--- src/rtl/bypass_table_arbiter_if.sv ---
// Requester and table-wrapper signal bundle for bypass_table_arbiter.
// The slave modport is the arbiter's view; master is the requester/wrapper side.
interface bypass_table_arbiter_if #(
    parameter int ADDR_W = 8,
    parameter int DATA_W = 24
);
    logic              clear_req;
    logic              busy;

    logic              wr_valid;
    logic              wr_ready;
    logic [ADDR_W-1:0] wr_addr;
    logic [DATA_W-1:0] wr_data;

    logic              rd0_valid;
    logic              rd0_ready;
    logic [ADDR_W-1:0] rd0_addr;
    logic              rd1_valid;
    logic              rd1_ready;
    logic [ADDR_W-1:0] rd1_addr;

    logic              rsp0_valid;
    logic              rsp1_valid;
    logic [DATA_W-1:0] rsp_data;

    logic [ADDR_W-1:0] tbl_wr_addr;
    logic [DATA_W-1:0] tbl_wr_data;
    logic              tbl_wr_enable;
    logic [ADDR_W-1:0] tbl_rd_addr;
    logic              tbl_rd_enable;
    logic [DATA_W-1:0] tbl_rd_data;
    logic              tbl_rd_valid;

    modport slave (
        input  clear_req,
        input  wr_valid, wr_addr, wr_data,
        input  rd0_valid, rd0_addr, rd1_valid, rd1_addr,
        input  tbl_rd_data, tbl_rd_valid,
        output busy, wr_ready, rd0_ready, rd1_ready,
        output rsp0_valid, rsp1_valid, rsp_data,
        output tbl_wr_addr, tbl_wr_data, tbl_wr_enable,
        output tbl_rd_addr, tbl_rd_enable
    );

    modport master (
        output clear_req,
        output wr_valid, wr_addr, wr_data,
        output rd0_valid, rd0_addr, rd1_valid, rd1_addr,
        output tbl_rd_data, tbl_rd_valid,
        input  busy, wr_ready, rd0_ready, rd1_ready,
        input  rsp0_valid, rsp1_valid, rsp_data,
        input  tbl_wr_addr, tbl_wr_data, tbl_wr_enable,
        input  tbl_rd_addr, tbl_rd_enable
    );
endinterface

--- src/rtl/bypass_table_arbiter.sv ---
// Shares the single-port bypass-table wrapper between one writer and two read lanes,
// with a full-table clear sweep after reset and on request.
module bypass_table_arbiter #(
    parameter int                ADDR_W         = 8,
    parameter int                DATA_W         = 24,
    parameter logic [DATA_W-1:0] CLEAR_VALUE    = '0,
    parameter bit                CLEAR_ON_RESET = 1'b1,
    parameter int                WR_BURST_MAX   = 4
) (
    input  logic                   clk,
    input  logic                   rst_n,
    bypass_table_arbiter_if.slave  bus
);
    localparam int               BW        = $clog2(WR_BURST_MAX + 1);
    localparam logic [BW-1:0]    BURST_MAX = BW'(WR_BURST_MAX);

    typedef enum logic [0:0] {
        ST_CLEAR = 1'b0,
        ST_SERVE = 1'b1
    } state_t;

    state_t            state_q;
    logic              busy_q;
    logic [ADDR_W-1:0] clr_cnt_q;
    logic              rr_q;          // lane favoured when both lanes request
    logic [BW-1:0]     burst_q;
    logic              rd_lane_q;
    logic              rd_inflight_q;

    logic clearing;
    logic serving;
    logic rd_pending;
    logic wr_grant;
    logic rd_grant;
    logic rd_lane;
    logic rsp_fire;

    // NOTE: rst_n gates the combinational strobes so that enables and readys
    // drop the moment reset asserts, not at the next clock edge.
    always_comb begin
        clearing   = rst_n && (state_q == ST_CLEAR);
        serving    = rst_n && (state_q == ST_SERVE);
        rd_pending = bus.rd0_valid || bus.rd1_valid;
        wr_grant   = serving && bus.wr_valid && !(rd_pending && (burst_q == BURST_MAX));
        rd_grant   = serving && rd_pending && !wr_grant;
        if (bus.rd0_valid && bus.rd1_valid) begin
            rd_lane = rr_q;
        end else begin
            rd_lane = bus.rd1_valid;
        end
        rsp_fire   = rd_inflight_q && bus.tbl_rd_valid;
    end

    always_comb begin
        bus.busy       = busy_q;
        bus.wr_ready   = wr_grant;
        bus.rd0_ready  = rd_grant && !rd_lane;
        bus.rd1_ready  = rd_grant &&  rd_lane;

        bus.tbl_wr_enable = clearing || wr_grant;
        bus.tbl_wr_addr   = '0;
        bus.tbl_wr_data   = '0;
        if (clearing) begin
            bus.tbl_wr_addr = clr_cnt_q;
            bus.tbl_wr_data = CLEAR_VALUE;
        end else if (wr_grant) begin
            bus.tbl_wr_addr = bus.wr_addr;
            bus.tbl_wr_data = bus.wr_data;
        end

        bus.tbl_rd_enable = rd_grant;
        bus.tbl_rd_addr   = '0;
        if (rd_grant) begin
            bus.tbl_rd_addr = rd_lane ? bus.rd1_addr : bus.rd0_addr;
        end

        bus.rsp0_valid = rsp_fire && !rd_lane_q;
        bus.rsp1_valid = rsp_fire &&  rd_lane_q;
        bus.rsp_data   = rsp_fire ? bus.tbl_rd_data : '0;
    end

    // Sweep sequencer: the last address wraps clr_cnt_q back to zero on exit.
    always_ff @(posedge clk or negedge rst_n) begin
        if (!rst_n) begin
            state_q   <= CLEAR_ON_RESET ? ST_CLEAR : ST_SERVE;
            busy_q    <= CLEAR_ON_RESET;
            clr_cnt_q <= '0;
        end else begin
            case (state_q)
                ST_CLEAR: begin
                    clr_cnt_q <= clr_cnt_q + ADDR_W'(1);
                    if (clr_cnt_q == '1) begin
                        state_q <= ST_SERVE;
                        busy_q  <= 1'b0;
                    end
                end
                ST_SERVE: begin
                    if (bus.clear_req) begin
                        state_q   <= ST_CLEAR;
                        busy_q    <= 1'b1;
                        clr_cnt_q <= '0;
                    end
                end
                default: begin
                    state_q <= ST_SERVE;
                    busy_q  <= 1'b0;
                end
            endcase
        end
    end

    // Burst counter only limits writes while a read waits; idle cycles reset it.
    always_ff @(posedge clk or negedge rst_n) begin
        if (!rst_n) begin
            rr_q          <= 1'b0;
            burst_q       <= '0;
            rd_lane_q     <= 1'b0;
            rd_inflight_q <= 1'b0;
        end else begin
            rd_inflight_q <= rd_grant;
            if (rd_grant) begin
                rd_lane_q <= rd_lane;
                rr_q      <= !rd_lane;
            end
            if (rd_grant || !rd_pending) begin
                burst_q <= '0;
            end else if (wr_grant && (burst_q != BURST_MAX)) begin
                burst_q <= burst_q + BW'(1);
            end
        end
    end

    a_enable_exclusive: assert property (@(posedge clk) disable iff (!rst_n)
        !(bus.tbl_wr_enable && bus.tbl_rd_enable));

    a_single_grant: assert property (@(posedge clk) disable iff (!rst_n)
        $onehot0({bus.wr_ready, bus.rd0_ready, bus.rd1_ready}));

endmodule

--- src/flat_wrapper.sv ---
// flat-port wrapper written by rule: the top's interface ports become plain ports
module bypass_table_arbiter_flat 
#(
    parameter int                ADDR_W         = 8,
    parameter int                DATA_W         = 24,
    parameter logic [DATA_W-1:0] CLEAR_VALUE    = '0,
    parameter bit                CLEAR_ON_RESET = 1'b1,
    parameter int                WR_BURST_MAX   = 4
)
  (clk, rst_n, bus_clear_req, bus_wr_valid, bus_wr_addr, bus_wr_data, bus_rd0_valid, bus_rd0_addr, bus_rd1_valid, bus_rd1_addr, bus_tbl_rd_data, bus_tbl_rd_valid, bus_busy, bus_wr_ready, bus_rd0_ready, bus_rd1_ready, bus_rsp0_valid, bus_rsp1_valid, bus_rsp_data, bus_tbl_wr_addr, bus_tbl_wr_data, bus_tbl_wr_enable, bus_tbl_rd_addr, bus_tbl_rd_enable);
  bypass_table_arbiter_if #(.ADDR_W(ADDR_W), .DATA_W(DATA_W)) bus_i ();
  input  logic clk;
  input  logic rst_n;
  input wire logic [$bits(bus_i.clear_req)-1:0] bus_clear_req;
  input wire logic [$bits(bus_i.wr_valid)-1:0] bus_wr_valid;
  input wire logic [$bits(bus_i.wr_addr)-1:0] bus_wr_addr;
  input wire logic [$bits(bus_i.wr_data)-1:0] bus_wr_data;
  input wire logic [$bits(bus_i.rd0_valid)-1:0] bus_rd0_valid;
  input wire logic [$bits(bus_i.rd0_addr)-1:0] bus_rd0_addr;
  input wire logic [$bits(bus_i.rd1_valid)-1:0] bus_rd1_valid;
  input wire logic [$bits(bus_i.rd1_addr)-1:0] bus_rd1_addr;
  input wire logic [$bits(bus_i.tbl_rd_data)-1:0] bus_tbl_rd_data;
  input wire logic [$bits(bus_i.tbl_rd_valid)-1:0] bus_tbl_rd_valid;
  output wire logic [$bits(bus_i.busy)-1:0] bus_busy;
  output wire logic [$bits(bus_i.wr_ready)-1:0] bus_wr_ready;
  output wire logic [$bits(bus_i.rd0_ready)-1:0] bus_rd0_ready;
  output wire logic [$bits(bus_i.rd1_ready)-1:0] bus_rd1_ready;
  output wire logic [$bits(bus_i.rsp0_valid)-1:0] bus_rsp0_valid;
  output wire logic [$bits(bus_i.rsp1_valid)-1:0] bus_rsp1_valid;
  output wire logic [$bits(bus_i.rsp_data)-1:0] bus_rsp_data;
  output wire logic [$bits(bus_i.tbl_wr_addr)-1:0] bus_tbl_wr_addr;
  output wire logic [$bits(bus_i.tbl_wr_data)-1:0] bus_tbl_wr_data;
  output wire logic [$bits(bus_i.tbl_wr_enable)-1:0] bus_tbl_wr_enable;
  output wire logic [$bits(bus_i.tbl_rd_addr)-1:0] bus_tbl_rd_addr;
  output wire logic [$bits(bus_i.tbl_rd_enable)-1:0] bus_tbl_rd_enable;
  assign bus_i.clear_req = bus_clear_req;
  assign bus_i.wr_valid = bus_wr_valid;
  assign bus_i.wr_addr = bus_wr_addr;
  assign bus_i.wr_data = bus_wr_data;
  assign bus_i.rd0_valid = bus_rd0_valid;
  assign bus_i.rd0_addr = bus_rd0_addr;
  assign bus_i.rd1_valid = bus_rd1_valid;
  assign bus_i.rd1_addr = bus_rd1_addr;
  assign bus_i.tbl_rd_data = bus_tbl_rd_data;
  assign bus_i.tbl_rd_valid = bus_tbl_rd_valid;
  assign bus_busy = bus_i.busy;
  assign bus_wr_ready = bus_i.wr_ready;
  assign bus_rd0_ready = bus_i.rd0_ready;
  assign bus_rd1_ready = bus_i.rd1_ready;
  assign bus_rsp0_valid = bus_i.rsp0_valid;
  assign bus_rsp1_valid = bus_i.rsp1_valid;
  assign bus_rsp_data = bus_i.rsp_data;
  assign bus_tbl_wr_addr = bus_i.tbl_wr_addr;
  assign bus_tbl_wr_data = bus_i.tbl_wr_data;
  assign bus_tbl_wr_enable = bus_i.tbl_wr_enable;
  assign bus_tbl_rd_addr = bus_i.tbl_rd_addr;
  assign bus_tbl_rd_enable = bus_i.tbl_rd_enable;
  bypass_table_arbiter #(.ADDR_W(ADDR_W), .DATA_W(DATA_W), .CLEAR_VALUE(CLEAR_VALUE), .CLEAR_ON_RESET(CLEAR_ON_RESET), .WR_BURST_MAX(WR_BURST_MAX)) u_core (.clk(clk), .rst_n(rst_n), .bus(bus_i));
endmodule
--- config.mk ---
export PLATFORM = ihp-sg13g2
export DESIGN_NAME = bypass_table_arbiter_flat
export DESIGN_NICKNAME = d
export VERILOG_FILES = /design/src/rtl/bypass_table_arbiter_if.sv /design/src/rtl/bypass_table_arbiter.sv /design/src/flat_wrapper.sv
export SDC_FILE = /design/constraint.sdc
export NUM_CORES = 1
export LEC_CHECK = 0
export BUFFER_PORTS_ARGS = -buffer_cell sg13g2_buf_1
export CAP_MARGIN = 20
export CORE_MARGIN = 24
export CORE_UTILIZATION = 42
export DETAILED_ROUTE_END_ITERATION = 8
export PLACE_DENSITY = 0.87
export SETUP_SLACK_MARGIN = 0.05
export SLEW_MARGIN = 20
export SYNTH_ARGS = -nofsm -noshare
export SYNTH_HDL_FRONTEND = slang
export SYNTH_SLANG_ARGS = --single-unit
--- constraint.sdc ---
create_clock -name clk -period 2.5 [get_ports clk]
set_clock_uncertainty 0.15 [all_clocks]
set_input_delay 0.25 -clock clk [delete_from_list [all_inputs] [get_ports clk]]
set_output_delay 0.25 -clock clk [all_outputs]
set_load 0.02 [all_outputs]
Word level (Yosys, flattened, before mapping):

Cells that the tools add are included.

* eq/ne operators: 5
* $lt $le $gt $ge: 0
* reductions and logical operators: 24
* $mul: 0
* multiplexer cells: 18
* shift operators: 0
* div/mod/pow operators: 0
* add/subtract/negate cells: 2
* bitwise logic cells: 1

Operators by type and width (count)
* $mux 24: 3
* $mux 8: 5
* $pmux 8 s2: 1
* $logic_and 1x1->1: 14
* $add 8x1->8 const B: 1
* $eq 8x8->1 const B: 1
* $mux 3: 2
* $logic_not 1->1: 5
* $mux 1: 5
* $ne 2x2->1 const B: 2
* $pmux 1 s2: 2
* $add 3x1->3 const B: 1
* $eq 3x3->1 const B: 1
* $logic_or 1x1->1: 3
* $ne 3x3->1 const B: 1
* $reduce_and 2->1: 1
* $reduce_bool 2->1: 1
* $not 1->1: 1

* bits in writable memories: 0
* logic and storage cells: 57
* bits of input ports: 79
* output and inout port bits: 72
* memories kept: 0
* memory bits (read-only): 0
* register bits: 16
* bits in latches: 0

Depth between registers and ports, before layout:

Gate-level depths: netlist (run 1).

* depth in word-level cells: 8
* depth in mapped cells: 7
* depth with buffers taken out: 4

Least setup slack after synthesis (run 1):

OpenSTA, ideal clock, no wires.

* path kind: reg2out
* from: register u_core.state_q
* to: output bus_tbl_wr_data[14]
* stages on the path, launching flop included: 8
* arrival time: 0.963 ns
* path slack: 1.137 ns
* cells stage by stage: dfrbpq_1 buf_8 and2_1 buf_8 and2_2 nor2b_2 buf_8 and2_1

* cells in the longest elaborated chain, start to end: 5
* elaborated cells on any way between the ends: 7
* classes of those cells: mux: 2; bitwise: 1; reduce/logical: 4

Ends and longest elaborated chain
* start: declaration: RTL line bypass_table_arbiter.sv:22 `state_t state_q;`
* start signal: assignment: RTL line bypass_table_arbiter.sv:85 `state_q <= CLEAR_ON_RESET ? ST_CLEAR : ST_SERVE;`
* $logic_and 1x1->1: RTL line bypass_table_arbiter.sv:42 `serving = rst_n && (state_q == ST_SERVE);`
* $logic_and 1x1->1 (2 in series): RTL line bypass_table_arbiter.sv:44 `wr_grant = serving && bus.wr_valid && !(rd_pending && (burst_q == BURST_MAX));`
* named net bus_wr_ready: RTL line flat_wrapper.sv:25 `output wire logic [$bits(bus_i.wr_ready)-1:0] bus_wr_ready;`
* $mux 24: RTL line bypass_table_arbiter.sv:66 `end else if (wr_grant) begin`
* $mux 24: RTL line bypass_table_arbiter.sv:63 `if (clearing) begin`
* end: declaration: RTL line flat_wrapper.sv:32 `output wire logic [$bits(bus_i.tbl_wr_data)-1:0] bus_tbl_wr_data;`

The timed path passes the listed nets, and every way through them passes these cells.

Final worst setup path (run 1):

* from: input bus_rd0_valid
* to: output bus_tbl_wr_data[13]

* cells in the longest elaborated chain, start to end: 6

Ends and longest elaborated chain
* start: declaration: RTL line flat_wrapper.sv:18 `input wire logic [$bits(bus_i.rd0_valid)-1:0] bus_rd0_valid;`
* $logic_or 1x1->1: RTL line bypass_table_arbiter.sv:43 `rd_pending = bus.rd0_valid || bus.rd1_valid;`
* $logic_and 1x1->1: RTL line bypass_table_arbiter.sv:44
* $logic_not 1->1: RTL line bypass_table_arbiter.sv:44
* $logic_and 1x1->1: RTL line bypass_table_arbiter.sv:44
* $mux 24: RTL line bypass_table_arbiter.sv:66
* $mux 24: RTL line bypass_table_arbiter.sv:63

Every way passes these cells.

==> metrics.md, run 1 <==
| Metric | Value |
|---|---|
| Clock Latency Late Sink | `about 0.18 ns` |
| Post-route ant nets | `0` |
| Largest net degree at the start of global routing | `9` |
| Yosys top cell by area | `dfrbpq_1` |
| Tcrit/Tclk final | `67.5%` |
| DRC | `0` |
| Dpl hpwl | `8720 um` |
| Power per cell area | `about 230 nW/um2` |
| Post-synth top flop | `dfrbpq_1` |
| Cts bufs inserted | `5` |
| Cts-stage hold buffer count | `0` |
| Post-synth top cells | `and2_1 (57), o21ai_1 (21), nand3_1 (17), dfrbpq_1 (16), a22oi_1 (12)` |
| Final setup vio count | `0` |
| Synth Cell Area | `2470 um2` |
| Initial antenna violation count | `0` |
| Die area | `between 15000 and 20000 um2` |
| Routability cong. | `approximately 0.66` |
| I/O pins | `151` |
| First-pass GRT wire length | `13800 um` |
| Largest driver fanout on the critical path | `8` |
| Initial Utilization | `a little under half` |
| Vias | `1850` |
| Lkg Pwr | `133 nW` |
| Max-slew headroom | `85.8%` |
| Final Hold Fails | `0` |
| Fillers | `309` |
| Final setup margin | `0.813 ns` |
| Worst slack, placed | `0.821 ns` |
| Via density | `~5.2` |
| Max VDD drop | `2600 uV` |
| Syn_nets | `around 270` |
| Core area | `5480 um2` |
| Yosys warns | `1` |
| Hold WC Path Type | `in -> reg` |
| Top cells by area, synth | `dfrbpq_1 (32%), and2_1 (21%), o21ai_1 (7.7%)` |
| Max-fanout violation count | `0` |
| Most common cell in the netlist | `and2_1` |
| Crit end category | `primary output` |
| Drt total wl | `9620 um` |
| Area Overhead vs Synth | `45.4%` |
| Synth Register Bits | `16` |
| CTS sink count | `16` |
| Max_cap viols | `0` |
| Post-CTS setup buffer count | `0` |
| RSZ-0062 raised after global routing | `no` |
| Synthesized instance count | `~200` |
| Cts repair resizes | `0` |
| Drt pass-1 iters | `4` |
| Fmax | `593 MHz` |
| Syn Area/Cell | `12.7 um2` |
| Row cnt | `19` |
| Reg clk slew, reported paths | `approximately 0.030 ns` |
| CP arrival | `1.29 ns` |
| Die Ht | `125 um` |
| PortBufs | `150` |
| Pwr Total | `between 0.8 and 0.9 mW` |
| Die Width | `~120 um` |
| Root buf cell | `buf_4` |
| Synth unique cells | `23` |
| Synth top area share | `31.7%` |
| Ratio of cells with drive above 1 in the final layout | `2.26%` |
| Antenna cells | `0` |
| Worst path required time | `between 2 and 2.5 ns` |
| GRT Overall Usage | `roughly 8.3%` |
| Crit Path Class | `in -> out` |
| Slew @ Worst Pin | `0.356 ns` |
| Critical Path Source Type | `primary input` |
| 1st-iter DRT viols | `122` |
| Tapcells | `0` |
| Vias in the first global route | `1745` |
| Max Root-Sink Buffers | `2` |
| Nets | `435` |
| Final Slew Violations | `0` |
| Post-synthesis sequential area ratio | `between 30% and 40%` |
| Final min period | `1.69 ns` |
| Outcome | `complete, no violations` |
| CTS tree | `built` |
| Aggregate global routing overflow | `0` |
| H-tree Lvls | `2` |
| WL/cell | `27.2 um` |
| Total negative slack | `0 ns` |
[flip-flops by register name, summed over array words and instances, names as in the netlist]
name and flops:
u_core.burst_q 3, u_core.bus.busy 1, u_core.clr_cnt_q 8, u_core.rd_inflight_q 1, u_core.rd_lane_q 1, u_core.rr_q 1
u_core.state_q 1
[area by class of cell]
cell class / instances / area, um2 / area share (%)
Timing Repair Buffer: 166 / 1200 / 33.5
Multi-Input combinational cell: 159 / 1490 / 41.4
Inverter: 8 / 43.5 / 1.21
Clock buffer: 5 / 72.6 / 2.02
Sequential cell: 16 / 784 / 21.8
[worst max-delay path, cell delays in order]
cell     delay (ns)
buf_1          0.09
nor2_1         0.19
nor3_2         0.11
nor2b_2        0.08
buf_1          0.15
buf_1          0.17
and2_1         0.12
buf_1          0.13
[final timing paths]
path	from	endpoint	slack (ns)	cells after the start
max	bus_rd0_valid	bus_tbl_wr_data[13]	0.81	8
min	bus_rd1_valid	u_core.rd_lane_q	0.14	3
max reg2reg	u_core.clr_cnt_q[0]	u_core.bus.busy	1.27	4
min reg2reg	u_core.bus.busy	u_core.bus.busy	0.14	2
max in group asynchronous	rst_n	u_core.clr_cnt_q[5]	1.63	3
min in group asynchronous	rst_n	u_core.state_q	0.30	2
[report_power, final]
group | switching, mW | internal [mW]
Combinational | 0.109 | 0.0894
Sequential | 0.0532 | 0.443
Clock | 0.0573 | 0.0731
[stage by stage]
step                      cells  utilization (%)  instance area, um2  hold slack [ns]
final                       354             65.6                3590            0.135
after global routing        354             65.6                3590            0.145
after CTS                   354             65.6                3590            0.131
after floorplan             195                -                2470            0.123
after detailed placement    349             64.3                3520            0.130
after global placement      349             64.3                3520            0.126
[layout by cell type, fill, tap and decap left out]
master,n
nor3_2,1
dfrbpq_1,16
nand3b_1,5
a21oi_1,2
nand4_1,4
xnor2_1,2
nor2_1,11
a22oi_1,12
and2_2,1
or2_1,1
o21ai_1,21
buf_1,166
buf_4,5
nor2b_2,1
nand2b_1,3
nand3_1,17
inv_1,8
and4_1,1
xor2_1,2
nand2_1,11
nor2b_1,7
and2_1,57
[per-layer routing]
| metal | up-vias | GRT usage [%] | routed length (um) |
|---|---|---|---|
| Metal3 | 47 | 10.9 | 3730 |
| Metal2 | 819 | 23.5 | 5640 |
| Metal4 | 0 | 0.148 | 243 |
| Metal1 | 984 | - | - |
| Metal5 | - | 0 | 0 |
[cell families (layout without fill, tap and decap cells)]
kind of cell | count (synthesis) | after routing | share of synthesized area [%]
AOI/OAI and AO/OA | 35 | 35 | 13.7
xor gates and xnor gates | 4 | 4 | 2.35
buffers and inverters | 20 | 179 | 8.00
DFF | 16 | 16 | 31.7
and+or+nand+nor | 120 | 120 | 44.2
Note: power is estimated with default switching activity, not from simulation.
==> inputs of run 2 (changes only) <==
--- a/config.mk
+++ b/config.mk
@@ -5,12 +5,13 @@
 export SDC_FILE = /design/constraint.sdc
 export NUM_CORES = 1
 export LEC_CHECK = 0
+export ABC_AREA = 1
 export BUFFER_PORTS_ARGS = -buffer_cell sg13g2_buf_1
 export CAP_MARGIN = 20
 export CORE_MARGIN = 24
-export CORE_UTILIZATION = 42
+export CORE_UTILIZATION = 35
 export DETAILED_ROUTE_END_ITERATION = 8
-export PLACE_DENSITY = 0.87
+export PLACE_DENSITY = 0.78
 export SETUP_SLACK_MARGIN = 0.05
 export SLEW_MARGIN = 20
 export SYNTH_ARGS = -nofsm -noshare
==> constraint.sdc (replaced) <==
create_clock -name clk -period 1.54 [get_ports clk]
set_clock_uncertainty 0.15 [all_clocks]
set_input_delay 0.154 -clock clk [delete_from_list [all_inputs] [get_ports clk]]
set_output_delay 0.154 -clock clk [all_outputs]
set_load 0.02 [all_outputs]
==> run 2 against run 1 <==
Clock power increased by 61%. Sequential share of layout area decreased by 0.39 points. Critical path type is now reg -> out. First-iteration DRC count decreased by 44%. Worst setup slack got worse by 0.68 ns. Critical path depth increased by 1. Largest cell class unchanged. Count of clock-buffer cells in the layout unchanged. Sequential power increased by 57%. Critical endpoint is now bus_tbl_wr_data[0]. Utilization decreased by 9.9 points. Via count decreased by 7.7%. Non-clock buffer count increased by 4. Global-route usage decreased by 1.6 points. Synthesized cell count increased by 1.0%.
==> metrics.md, run 2 <==
| Metric | Value |
|---|---|
| Post-synth top flop | `dfrbpq_1` |
| 1st-iter DRT viols | `roughly 70` |
| Area Overhead vs Synth | `51.2%` |
| Metal2 wire length | `3860 um` |
| Initial antenna violation count | `0` |
| Combinational Power Share | `27.2%` |
| Switching share of total power | `25.5%` |
| Tcrit/Tclk final | `91.6%` |
| GRT Overall Usage | `roughly 6.7%` |
| Power per cell area | `between 300 and 400 nW/um2` |
| Crit Path Class | `reg -> out` |
| Post-synthesis sequential area ratio | `about 32%` |
| Metal4 WL | `59 um` |
| Row cnt | `21` |
| Vias in the first global route | `1770` |
| I/O pins | `around 150` |
| Lkg Pwr | `202 nW` |
| Final Cell Area | `between 3000 and 4000 um2` |
| CP endpoint | `bus_tbl_wr_data[0]` |
| RR Endpoint | `u_core.clr_cnt_q[7]` |
| Worst path required time | `1.24 ns` |
| Initial Utilization | `approximately 37%` |
| Crit end category | `primary output` |
| Post-route ant nets | `0` |
| Final Hold Fails | `0` |
| Cts bufs inserted | `5` |
| PortBufs | `150` |
| Total negative slack | `0 ns` |
| Die area | `17200 um2` |
| Depth of the most critical reg-to-reg path | `6` |
| Syn Area/Cell | `12.3 um2` |
| Max Root-Sink Buffers | `2` |
| Root buf cell | `buf_4` |
| Aggregate global routing overflow | `0` |
| Post-synth top cells | `nand2_1 (42), nor2b_1 (31), inv_1 (21), nor2b_2 (19)` |
| Final min period | `1.41 ns` |
| Slew @ Worst Pin | `0.203 ns` |
| Antenna cells | `0` |
| RSZ-0062 raised after global routing | `no` |
| Final Slew Violations | `0` |
| WL Metal3 | `~4700 um` |
| Dpl hpwl | `7860 um` |
| Routability cong. | `0.637` |
| Nets | `448` |
| Fmax | `709 MHz` |
| CP arrival | `1.11 ns` |
| Final setup vio count | `0` |
| Yosys warns | `1` |
| Critical R2R Launch | `u_core.clr_cnt_q[0]` |
| CTS sink count | `16` |
| P_sw | `0.347 mW` |
| Die Ht | `131 um` |
| CTS tree | `built` |
| Tapcells | `0` |
| DRC | `0` |
| Hold WC Path Type | `in -> reg` |
| Vias | `1707` |
| Largest registers | `u_core.clr_cnt_q (8), u_core.burst_q (3)` |
| WL/cell | `about 24 um` |
| Max VDD drop | `about 6100 uV` |
| Syn_nets | `~280` |
| Synth top area share | `32.3%` |
| Max-slew headroom | `91.9%` |
| Core area | `6590 um2` |
| Clock Latency Late Sink | `0.18 ns` |
| Most common cell after layout, fill and taps aside | `buf_1` |
| Top reg by flops | `u_core.clr_cnt_q` |
| Critical Path Source Type | `flop` |
| Top cells by area, synth | `dfrbpq_1 (32%), nand2_1 (13%), nor2b_1 (12%)` |
| Ratio of cells with drive above 1 in the final layout | `13.1%` |
| Post-layout util | `55.7%` |
| First-pass GRT wire length | `between 10000 and 15000 um` |
| Via density | `between 4 and 5` |
| Drt pass-1 iters | `4` |
| Largest driver fanout on the critical path | `7` |
| Commonest cells after routing, fill and taps aside | `buf_1 (157), nand2_1 (40), nor2b_1 (31), inv_1 (21), nor2b_2 (19)` |
| Reg clk slew, reported paths | `0.04 ns` |
| Pwr Total | `~1.4 mW` |
| Max-fanout violation count | `0` |
| Max reg flops | `8` |
| Synthesized instance count | `197` |
| Max_cap viols | `0` |
| Synth unique cells | `20` |
| Synth Register Bits | `16` |
| Most common cell in the netlist | `nand2_1` |
| Clock power frac | `approximately 16%` |
| H-tree Lvls | `2` |
| Critical Path Source | `u_core.burst_q[0]` |
| Die Width | `around 130 um` |
| Drt total wl | `8670 um` |
| Synth Cell Area | `2430 um2` |
| Final hold slack | `0.0836 ns` |
| Outcome | `complete, no violations` |
| Reg power frac | `57.2%` |
| Largest net degree at the start of global routing | `9` |
| Cell Area, Placed | `3490 um2` |
| Internal reg-to-reg setup slack | `0.30 ns` |
| Int Pwr | `1.01 mW` |
| Yosys top cell by area | `dfrbpq_1` |
[run 2: final cells by class]
class | count | area (um2)
fillers | 397 | 2920
multi-input cells | 153 | 1380
flip-flops and latches | 16 | 786
inverters | 23 | 140
repair buffers | 170 | 1290
clock buffers | 5 | 72.6
[run 2: worst min path at each step]
stage / slack (ns) / endpoint / start / cells past startpoint
after global placement: 0.13 / u_core.rr_q / u_core.rr_q / 2
after CTS: 0.08 / u_core.clr_cnt_q[0] / bus_clear_req / 4
after detailed placement: 0.13 / u_core.rr_q / u_core.rr_q / 2
after floorplan: 0.10 / u_core.burst_q[0] / rst_n / 0
after global routing: 0.10 / u_core.clr_cnt_q[1] / bus_clear_req / 4
final: 0.08 / u_core.clr_cnt_q[0] / bus_clear_req / 4
[run 2: cell families (layout without fill, tap and decap cells)]
family	count (synthesis)	count (layout)	synth area share, %
simple gates	129	129	47.3
compound gates	23	23	8.67
xor+xnor	1	1	0.598
flops	16	16	32.3
buf+inv	28	198	11.1
[run 2: what timing repair did]
action / 4_1_cts / 5_1_grt
gates cloned: 0 / 0
setup buffers: 2 / 3
hold endpoints to repair: 0 / 0
hold buffers: 0 / 0
gates resized for setup: 4 / 13
pin swaps: 1 / 2
endpoints found under the setup margin: 32 / 33
[run 2: power by group through the flow]
stage	Combinational (mW)	Sequential [mW]	Clock, mW
after floorplan	0.248	0.769	0
after global placement	0.363	0.780	0
after detailed placement	0.369	0.783	0
after CTS	0.372	0.778	0.216
after global routing	0.424	0.789	0.230
final	0.370	0.777	0.211
[run 2: metrics by stage]
step                      worst slack (ns)  cells
after floorplan                      0.338    197
after global placement               0.129    357
after detailed placement            0.0714    357
after CTS                           0.0590    364
after global routing                0.0480    367
final                                0.130    367
[run 2: critical path, cell delays in order (launching register included)]
cell      delay, ns
dfrbpq_1       0.20
nor2_2         0.05
nand3_1        0.05
nand2_2        0.08
nor2_2         0.08
buf_8          0.09
inv_8          0.03
buf_1          0.13
nor2b_1        0.07
buf_1          0.14
[run 2: routing by layer]
metal	track usage, %	part of all wire [%]	up-vias
Metal3	13.1	55	17
Metal5	0	0.15	-
Metal2	13.4	44	720
Metal4	0	0.68	3
Metal1	-	-	967
==> inputs of run 3 (changes only) <==
--- a/config.mk
+++ b/config.mk
@@ -12,7 +12,7 @@
 export CORE_UTILIZATION = 35
 export DETAILED_ROUTE_END_ITERATION = 8
 export PLACE_DENSITY = 0.78
-export SETUP_SLACK_MARGIN = 0.05
+export SETUP_SLACK_MARGIN = 0.4
 export SLEW_MARGIN = 20
 export SYNTH_ARGS = -nofsm -noshare
 export SYNTH_HDL_FRONTEND = slang
==> run 3 against run 2 <==
First-iteration DRC count grew 120%. Final area up 21%. Hold slack worse by 0.028 ns. Sequential share of layout area fell by 3.6 points. Power up 9.3%. Critical path depth unchanged. Utilization is 12 points higher.
==> metrics.md, run 3 (synthesis gave the netlist of run 2 again) <==
| Metric | Value |
|---|---|
| Most used cell, CP | `nor2_2` |
| Crit Path Class | `reg -> out` |
| Worst path required time | `1.24 ns` |
| Critical Path Source | `u_core.burst_q[1]` |
| Critical R2R Launch | `u_core.burst_q[1]` |
| Fillers | `350` |
| 1st-iter DRT viols | `150` |
| Nets | `476` |
| Max Root-Sink Buffers | `2` |
| Final hold slack | `around 0.056 ns` |
| I/O pins | `151` |
| Crit end category | `primary output` |
| Max-fanout violation count | `0` |
| Die area | `between 15000 and 20000 um2` |
| Die Width | `131 um` |
| Final setup margin | `0.160 ns` |
| Global route hottest layer | `Metal2` |
| GRT Metal4 Usage | `0.291%` |
| Routability cong. | `0.635` |
| CP arrival | `1.08 ns` |
| Core area | `about 6600 um2` |
| Top Family by Delay on Critical Path | `simple AND/OR/NAND/NOR gates` |
| Worst Path Buf+Inv | `2` |
| RR Endpoint | `u_core.rd_lane_q` |
| Worst slack, placed | `about 0.078 ns` |
| Row cnt | `21` |
| DRC | `0` |
| Max_cap viols | `0` |
| GRT Overall Usage | `7.62%` |
| Final Hold Fails | `0` |
| Top reg by flops | `u_core.clr_cnt_q` |
| Clock Latency Late Sink | `0.18 ns` |
| Commonest cells after routing, fill and taps aside | `buf_1 (129), buf_2 (47), nand2_2 (31), nor2b_1 (30), buf_8 (23)` |
| Reg clk slew, reported paths | `0.04 ns` |
| Drt pass-1 iters | `4` |
| PortBufs | `150` |
| Ratio of cells with drive above 1 in the final layout | `36.2%` |
| Lkg Pwr | `171 nW` |
| Hold path depth | `4` |
| Vias | `approximately 1900` |
| Antenna cells | `0` |
| Cts bufs inserted | `5` |
| Largest registers | `u_core.clr_cnt_q (8), u_core.burst_q (3)` |
| CTS sink count | `16` |
| Post-layout util | `67.5%` |
| Critical path depth | `9` |
| Most common cell after layout, fill and taps aside | `buf_1` |
| Largest net degree at the start of global routing | `9` |
| First-pass GRT wire length | `14200 um` |
| Max VDD drop | `around 5600 uV` |
| Slew @ Worst Pin | `0.216 ns` |
| Root buf cell | `buf_4` |
| Outcome | `complete, no violations` |
| Max reg flops | `8` |
| Initial antenna violation count | `0` |
| Final setup vio count | `0` |
| Largest driver fanout on the critical path | `5` |
| Fmax | `a little over 700 MHz` |
| Final Slew Violations | `0` |
| H-tree Lvls | `2` |
| Die Ht | `131 um` |
| CP endpoint | `bus_tbl_rd_addr[0]` |
| Power per cell area | `334 nW/um2` |
| Worst-path cell with the longest stage delay | `dfrbpq_2` |
| Metal2 track demand over resource | `roughly 18%` |
| RSZ-0062 raised after global routing | `yes` |
| Vias in the first global route | `~1900` |
| Dpl hpwl | `approximately 8000 um` |
| Tapcells | `0` |
| Depth of the most critical reg-to-reg path | `12` |
| Cts-stage hold buffer count | `0` |
| Register area | `a little under 800 um2` |
| Critical Path Source Type | `flop` |
| Total negative slack | `0 ns` |
| Internal reg-to-reg setup slack | `between 0.2 and 0.25 ns` |
| Max-slew headroom | `91.4%` |
| Aggregate global routing overflow | `0` |
| Via density | `4.77` |
| Slowest cell delay on critical path | `0.19 ns` |
| Area Overhead vs Synth | `83.4%` |
| CTS tree | `built` |
| Multi-input gate area | `1510 um2` |
| WL/cell | `~26 um` |
| Tcrit/Tclk final | `89.6%` |
| Drt total wl | `10200 um` |
| Initial Utilization | `36.8%` |
| Final min period | `approximately 1.4 ns` |
| CP Cell Sequence | `nor2_2, nand2_1, nor2_2, nor2b_1, nor3_2, buf_2, nand3_1, nand2_2, buf_8` |
| Grt Metal3 use | `13.1%` |
| Post-route ant nets | `0` |
| Hold WC Path Type | `in -> reg` |
run 3: worst min path at each step:
stage / end / startpoint / slack (ns)
finish: u_core.state_q / bus_clear_req / 0.06
CTS: u_core.clr_cnt_q[1] / bus_clear_req / 0.06
global placement: u_core.rr_q / u_core.rr_q / 0.13
detailed placement: u_core.rr_q / u_core.rr_q / 0.13
global route: u_core.rd_inflight_q / rst_n / 0.08
floorplan: u_core.burst_q[0] / rst_n / 0.10
run 3: power by group:
part	switching [mW]	internal, mW
registers	0.0593	0.730
clock network	0.0973	0.141
logic	0.244	0.212
total	0.401	1.08
run 3: stage by stage:
step / instances / power [mW] / cell area (um2)
global placement: 361 / 1.14 / 3560
CTS: 391 / 1.43 / 4240
detailed placement: 361 / 1.16 / 3560
global route: 398 / 1.56 / 4450
floorplan: 197 / 1.02 / 2460
finish: 398 / 1.48 / 4450
run 3: final cells by class:
class / count / area share [%]
repair buffers: 198 / 43.0
multi-input cells: 153 / 34.0
flip-flops and latches: 16 / 17.8
inverters: 23 / 3.14
clock buffers: 8 / 2.12
run 3: what timing repair did:
action                                  4_1_cts  5_1_grt
pin swaps                                     8        6
endpoints found under the setup margin       69       68
setup buffers                                22        7
resized for setup                            95       33
run 3: tightest hold or removal path: cells and delay by family:
| family | cells | cell delay (ns) |
|---|---|---|
| buf+inv | 2 | 0.10 |
| simple gates | 2 | 0.10 |
run 3: metal layers:
metal	up-vias	routed length, um
Metal5	-	0
Metal4	0	296
Metal3	58	4940
Metal2	816	4920
Metal1	1025	-
